==> src/rtl/cube_frame_scheduler.sv <==
// cube_frame_scheduler
// Chooses between UART frames and locally generated frames for the LED cube,
// keeps the UART receiver byte-aligned by pulsing its reset after an idle gap
// on the serial line, and double-buffers the chosen frame so the scanner only
// sees a new frame at the end of a full refresh.
module cube_frame_scheduler #(
    parameter int GAP_CYCLES     = 100000,
    parameter int TIMEOUT_CYCLES = 200000000
) (
    input  logic         clk,
    input  logic         rst,
    input  logic         rx,
    input  logic         force_local,
    input  logic [511:0] uart_frame_flat,
    input  logic         uart_frame_valid,
    output logic         uart_rst,
    output logic         uart_en,
    input  logic [511:0] loc_frame_flat,
    input  logic         loc_frame_valid,
    output logic         loc_frame_ready,
    input  logic         scan_frame_done,
    output logic [511:0] disp_frame_flat,
    output logic         src_uart,
    output logic         swap_pulse,
    output logic         drop_pulse
);

    localparam int GAP_W = (GAP_CYCLES > 1) ? $clog2(GAP_CYCLES) : 1;
    localparam int TMO_W = (TIMEOUT_CYCLES > 1) ? $clog2(TIMEOUT_CYCLES) : 1;
    localparam logic [GAP_W-1:0] GAP_MAX = GAP_W'(GAP_CYCLES - 1);
    localparam logic [TMO_W-1:0] TMO_MAX = TMO_W'(TIMEOUT_CYCLES - 1);

    typedef enum logic [0:0] {
        SRC_LOCAL = 1'b0,
        SRC_UART  = 1'b1
    } src_state_t;

    // rx synchronizer and resync logic
    logic             rx_meta_r;
    logic             rx_sync_r;
    logic [GAP_W-1:0] gap_cnt_r;
    logic [GAP_W-1:0] gap_cnt_s;
    logic             armed_r;
    logic             armed_s;
    logic             resync_s;
    logic             uart_rst_r;

    // source selection
    src_state_t       state_r;
    src_state_t       state_s;
    logic [TMO_W-1:0] tmo_cnt_r;
    logic [TMO_W-1:0] tmo_cnt_s;
    logic             uart_en_r;

    // frame buffering
    logic             uart_acc_s;
    logic             loc_ready_s;
    logic             loc_acc_s;
    logic             cap_s;
    logic [511:0]     cap_data_s;
    logic             swap_s;
    logic             drop_s;
    logic             pending_r;
    logic             pending_s;
    logic [511:0]     back_r;
    logic [511:0]     front_r;
    logic             swap_pulse_r;
    logic             drop_pulse_r;

    // Two-flop synchronizer on the raw serial line; idles high so resets to 1
    always_ff @(posedge clk or posedge rst) begin
        if (rst) begin
            rx_meta_r <= 1'b1;
            rx_sync_r <= 1'b1;
        end else begin
            rx_meta_r <= rx;
            rx_sync_r <= rx_meta_r;
        end
    end

    // Idle-gap counter and arm flag: a resync fires once per idle period, only after rx has been low
    always_comb begin
        gap_cnt_s = gap_cnt_r;
        armed_s   = armed_r;
        resync_s  = 1'b0;
        if (!rx_sync_r) begin
            gap_cnt_s = '0;
            armed_s   = 1'b1;
        end else begin
            if (gap_cnt_r != GAP_MAX) begin
                gap_cnt_s = gap_cnt_r + GAP_W'(1);
            end else begin
                gap_cnt_s = gap_cnt_r;
            end
            if ((gap_cnt_r == GAP_MAX) && armed_r) begin
                resync_s = 1'b1;
                armed_s  = 1'b0;
            end else begin
                resync_s = 1'b0;
                armed_s  = armed_r;
            end
        end
    end

    // Resync state registers; receiver reset is held high through our own reset
    always_ff @(posedge clk or posedge rst) begin
        if (rst) begin
            gap_cnt_r  <= '0;
            armed_r    <= 1'b0;
            uart_rst_r <= 1'b1;
        end else begin
            gap_cnt_r  <= gap_cnt_s;
            armed_r    <= armed_s;
            uart_rst_r <= resync_s;
        end
    end

    assign uart_acc_s = uart_frame_valid & ~force_local;

    // Source FSM next state and UART silence timeout
    always_comb begin
        state_s   = state_r;
        tmo_cnt_s = tmo_cnt_r;
        case (state_r)
            SRC_LOCAL: begin
                tmo_cnt_s = '0;
                if (uart_acc_s) begin
                    state_s = SRC_UART;
                end else begin
                    state_s = SRC_LOCAL;
                end
            end
            SRC_UART: begin
                if (force_local) begin
                    state_s   = SRC_LOCAL;
                    tmo_cnt_s = '0;
                end else if (uart_acc_s) begin
                    // a fresh frame keeps the UART source alive even on the timeout cycle
                    state_s   = SRC_UART;
                    tmo_cnt_s = '0;
                end else if (tmo_cnt_r == TMO_MAX) begin
                    state_s   = SRC_LOCAL;
                    tmo_cnt_s = '0;
                end else begin
                    state_s   = SRC_UART;
                    tmo_cnt_s = tmo_cnt_r + TMO_W'(1);
                end
            end
            default: begin
                state_s   = SRC_LOCAL;
                tmo_cnt_s = '0;
            end
        endcase
    end

    // Source FSM state, timeout counter and receiver enable registers
    always_ff @(posedge clk or posedge rst) begin
        if (rst) begin
            state_r   <= SRC_LOCAL;
            tmo_cnt_r <= '0;
            uart_en_r <= 1'b0;
        end else begin
            state_r   <= state_s;
            tmo_cnt_r <= tmo_cnt_s;
            uart_en_r <= ~force_local;
        end
    end

    // Capture selection, swap trigger and pending/drop bookkeeping
    always_comb begin
        loc_ready_s = (state_r == SRC_LOCAL) & ~pending_r & ~uart_frame_valid;
        loc_acc_s   = loc_frame_valid & loc_ready_s;
        cap_s       = uart_acc_s | loc_acc_s;
        swap_s      = scan_frame_done & pending_r;
        // a capture coinciding with a swap is not a drop: the old back frame moves to front
        drop_s      = uart_acc_s & pending_r & ~swap_s;
        if (uart_acc_s) begin
            cap_data_s = uart_frame_flat;
        end else begin
            cap_data_s = loc_frame_flat;
        end
        if (cap_s) begin
            pending_s = 1'b1;
        end else if (swap_s) begin
            pending_s = 1'b0;
        end else begin
            pending_s = pending_r;
        end
    end

    // Back/front frame buffers and single-cycle status pulses
    always_ff @(posedge clk or posedge rst) begin
        if (rst) begin
            back_r       <= '0;
            front_r      <= '0;
            pending_r    <= 1'b0;
            swap_pulse_r <= 1'b0;
            drop_pulse_r <= 1'b0;
        end else begin
            if (cap_s) begin
                back_r <= cap_data_s;
            end
            if (swap_s) begin
                front_r <= back_r;
            end
            pending_r    <= pending_s;
            swap_pulse_r <= swap_s;
            drop_pulse_r <= drop_s;
        end
    end

    assign uart_rst        = uart_rst_r;
    assign uart_en         = uart_en_r;
    assign loc_frame_ready = loc_ready_s;
    assign disp_frame_flat = front_r;
    assign src_uart        = (state_r == SRC_UART);
    assign swap_pulse      = swap_pulse_r;
    assign drop_pulse      = drop_pulse_r;

endmodule

==> config.mk <==
export PLATFORM = ihp-sg13g2
export DESIGN_NAME = cube_frame_scheduler
export DESIGN_NICKNAME = d
export VERILOG_FILES = /design/src/rtl/cube_frame_scheduler.sv
export SDC_FILE = /design/constraint.sdc
export NUM_CORES = 2
export LEC_CHECK = 0
export BUFFER_PORTS_ARGS = -buffer_cell sg13g2_buf_2
export CAP_MARGIN = 0
export CORE_AREA = 25 25 499 502
export CTS_BUF_LIST = sg13g2_buf_4 sg13g2_buf_8
export CTS_CLUSTER_SIZE = 6
export DETAILED_ROUTE_END_ITERATION = 10
export DIE_AREA = 0 0 524 527
export PLACE_DENSITY = 0.69
export SLEW_MARGIN = 5
export SYNTH_ARGS = -nofsm -noshare
export SYNTH_HDL_FRONTEND = slang
export SYNTH_SLANG_ARGS = --single-unit
==> constraint.sdc <==
create_clock -name clk -period 22 [get_ports clk]
set_clock_uncertainty 0.15 [all_clocks]
set_input_delay 4.4 -clock clk [delete_from_list [all_inputs] [get_ports clk]]
set_output_delay 4.4 -clock clk [all_outputs]
set_load 0.005 [all_outputs]
==> impl_metrics.py <==
metrics = {
    "grt": {
        "grt_overflow": 0,
        "first_global_vias": 40800,
        "antenna_found_initial": 6,
        "grt_max_degree": 17,
        "grt_pass1_wl_mm": 378,
        "grt_use_total_pct": 12.7,
    },
    "timing": {
        "hold_ws_ns": 0.0525,
        "drv_fanout": 1,
        "finalSetupViolCount": 0,
        "setup_tns_ns": 0,
        "post-route-period-util_pct": 42.4,
        "hold_viol_final": 0,
        "slew_headroom_pct": 78.6,
        "rsz0062_at_grt": "false",
        "drv_slew": 0,
        "finalCriticalPeriod_ns": 9.33,
        "worst_pin_slew_ns": 0.537,
        "fmax_ghz": 0.107,
    },
    "setup_path": {
        "cp-end-kind": "output port",
        "crit_cells": 3,
        "critPathMaxStageDelay_ns": 0.16,
        "cpMostUsedCell": "buf_2",
        "crit_buf_inv": 2,
        "crit_chain": "buf_2 > nor3_1 > buf_2",
        "arrival_ns": 4.78,
        "crit_path_top_delay_cell": "nor3_1",
        "worstSetupStartpoint": "uart_frame_valid",
        "reg2reg_to": "back_r[280]",
        "worst_r2r_path_depth": 16,
        "ff2ff_setup_slack_ns": 18.64,
        "rr_startpoint": "pending_r",
        "cp_top_family": "buffers and inverters",
        "cp.required_ns": 17.45,
        "critPathCapture": "loc_frame_ready",
        "path_class": "in -> out",
        "start_kind": "primary input",
        "crit_path_max_fanout": 4,
    },
    "synthesis": {
        "synth_comb_area_leader": "simple AND/OR/NAND/NOR gates",
        "synth_top_cells_by_area": "dfrbpq_1, mux2_1, a21oi_1, o21ai_1, and2_1",
        "synth-simple-area-share_pct": 11.3,
        "synth.area.mux_share_pct": 11.0,
        "synthXorXnorAreaFrac_pct": 0.618,
        "ys_warn_count": 1,
        "yosysUniqueCellTypes": 29,
        "syn_inst": 4157,
        "synth.top_cell.area_share_pct": 62.5,
        "ys_ff_latch": 1078,
        "syn_avg_cell_area_sq_um": 20.3,
        "synth_flop_cell": "dfrbpq_1",
        "synth_area_sq_um": 84600,
        "ys_seq_area_share_pct": 62.5,
        "synth_compound_area_share_pct": 11.2,
        "netlist.top_cell.by_area": "dfrbpq_1",
        "syn_nets": 5188,
    },
    "power_and_ir_drop": {
        "p_int_uw": 4450,
        "pwr-share-seq_pct": 61.0,
        "switching_power_uw": 1130,
        "switching_share_pct": 20.2,
        "p_per_area_nw_per_um2": 52.8,
        "combPwrFrac_pct": 14.7,
        "leakage_uw": 8.13,
        "vdd_drop_max_uv": 1060,
        "clkPwrFrac_pct": 24.3,
    },
    "route": {
        "wire_per_inst_um": 45.8,
        "antenna_left": 0,
        "wirelength_mm": 285,
        "metal2Wirelength_mm": 120,
        "first_pass_iters": 5,
        "viasPerCell": 6.34,
        "drc": 0,
        "drt_iter0_markers": 2610,
        "dr_wl_metal4_mm": 15.8,
        "metal3_length_mm": 148,
        "top_layer_used": "Metal5",
        "via_count": 39500,
    },
    "cells_and_area": {
        "stdcell_area_sq_um": 106000,
        "multi_input_area_sq_um": 28800,
        "final_cell_mix": "buf_2, dfrbpq_1, buf_1",
        "seq_area_sq_um": 52800,
        "syn2layout_area_growth_pct": 25.2,
        "drive_gt1_share_pct": 28.9,
        "nFillCells": 12600,
        "final_common_cell": "buf_2",
        "finalNetCount": 7240,
    },
    "run_status": {
        "outcome": "complete, but fails checks",
        "violations": "fanout limit",
    },
    "clock_network": {
        "clkTransAtPathRegs_ns": 0.03,
        "cts_setup_buffers": 0,
        "cts.sinks": 1078,
        "cts_tree": "built",
        "cts-root-buf": "buf_8",
        "cts_resized": 0,
        "clockBufferDepth": 4,
        "worstSkewPairLatency_ns": 0.50,
        "cts_buffers": 230,
        "holdBufCountCts": 0,
        "htreeDepth": 5,
    },
    "floorplan": {
        "start_util_pct": 37.8,
        "die_x_um": 524,
        "tap-cell-count": 0,
        "io_pins": 1549,
        "coreArea_sq_um": 224000,
        "placementRows": 125,
        "die-area_sq_um": 276000,
        "die_y_um": 527,
    },
    "placed_design": {
        "dpl.hpwl_mm": 247,
        "place_congestion": 0.885,
        "placed_cell_area_sq_um": 100000,
        "numPortBuffers": 1548,
    },
    "hold_path": {
        "holdCritPathClass": "reg -> reg",
    },
    "run": {
        "drv_cap": 0,
    },
}
==> how the worst min path moves through the flow <==
| stage | start | endpoint | slack (ns) | cells past startpoint |
|---|---|---|---|---|
| global route | back_r[482] | disp_frame_flat[482] | 0.06 | 1 |
| global placement | rx_meta_r | rx_sync_r | 0.04 | 0 |
| CTS | rx_meta_r | rx_sync_r | 0.06 | 0 |
| finish | rx_meta_r | rx_sync_r | 0.05 | 0 |
| detailed placement | rx_meta_r | rx_sync_r | 0.04 | 0 |
| floorplan | rx_meta_r | rx_sync_r | 0.03 | 0 |
==> flip-flops by register name (all words and copies together), names as in the netlist, 17 cells and up <==
name / flops
back_r: 512
gap_cnt_r: 17
tmo_cnt_r: 28
disp_frame_flat: 512
==> Yosys cell counts (4+ instances only) <==
cell / number
dfrbpq_1: 1078
nand2_1: 532
a21oi_1: 518
o21ai_1: 518
and2_1: 516
mux2_1: 512
buf_1: 169
buf_2: 138
nor2_1: 45
xor2_1: 24
buf_4: 15
nand3_1: 14
nand4_1: 13
xnor2_1: 12
buf_8: 8
inv_1: 8
nand2b_1: 5
and4_1: 4
nor4_1: 4
nor4_2: 4
or3_1: 4
==> metal layers <==
metal | up-vias | global-route usage (%)
Metal1 | 19200 | -
Metal2 | 19000 | 25.7
Metal5 | - | 0.0282
Metal4 | 58 | 1.46
Metal3 | 1243 | 23.8
==> cells by family after synthesis <==
group,Yosys count
flip-flops,1078
multiplexers,512
AND/OR/NAND/NOR,1153
buffers and inverters,338
AO/OA/AOI/OAI,1040
XOR/XNOR,36
==> area by class of cell <==
| class | instances | share of cell area, % |
|---|---|---|
| antenna | 1 | 0.00514 |
| multi-input combinational | 2741 | 27.2 |
| clock inverter | 2 | 0.0103 |
| sequential | 1078 | 49.9 |
| timing repair buffer | 2150 | 17.4 |
| inverter | 8 | 0.0429 |
| clock buffer | 243 | 5.42 |
==> per-stage QoR <==
step           util [%]  total power (uW)  cells  setup WS (ns)
2_1_floorplan         -              3800   4157           8.19
3_3_place_gp       44.8              4220   5977          12.66
3_5_place_dp       44.8              4240   5977          12.67
4_1_cts            47.3              5570   6222          12.67
5_1_grt            47.3              5750   6223          12.61
6_report           47.3              5590   6223          12.67
==> power groups by stage <==
stage	Clock (uW)	Sequential, uW	Combinational (uW)
2_1_floorplan	0	3470	335
5_1_grt	1430	3440	880
3_3_place_gp	0	3420	807
3_5_place_dp	0	3430	817
4_1_cts	1350	3410	817
6_report	1360	3410	822
==> worst reg2reg max path: stages, from the launching register on <==
cell and delay, ns:
dfrbpq_1 0.23, nor3_1 0.08, a21oi_1 0.28, buf_1 0.22, buf_1 0.18, buf_1 0.27, buf_1 0.20, buf_1 0.18
buf_1 0.19, buf_1 0.17, buf_1 0.18, buf_1 0.18, buf_1 0.19, buf_1 0.19, buf_1 0.19, nand2_1 0.08
o21ai_1 0.05
Note: power is estimated with default switching activity, not from simulation.
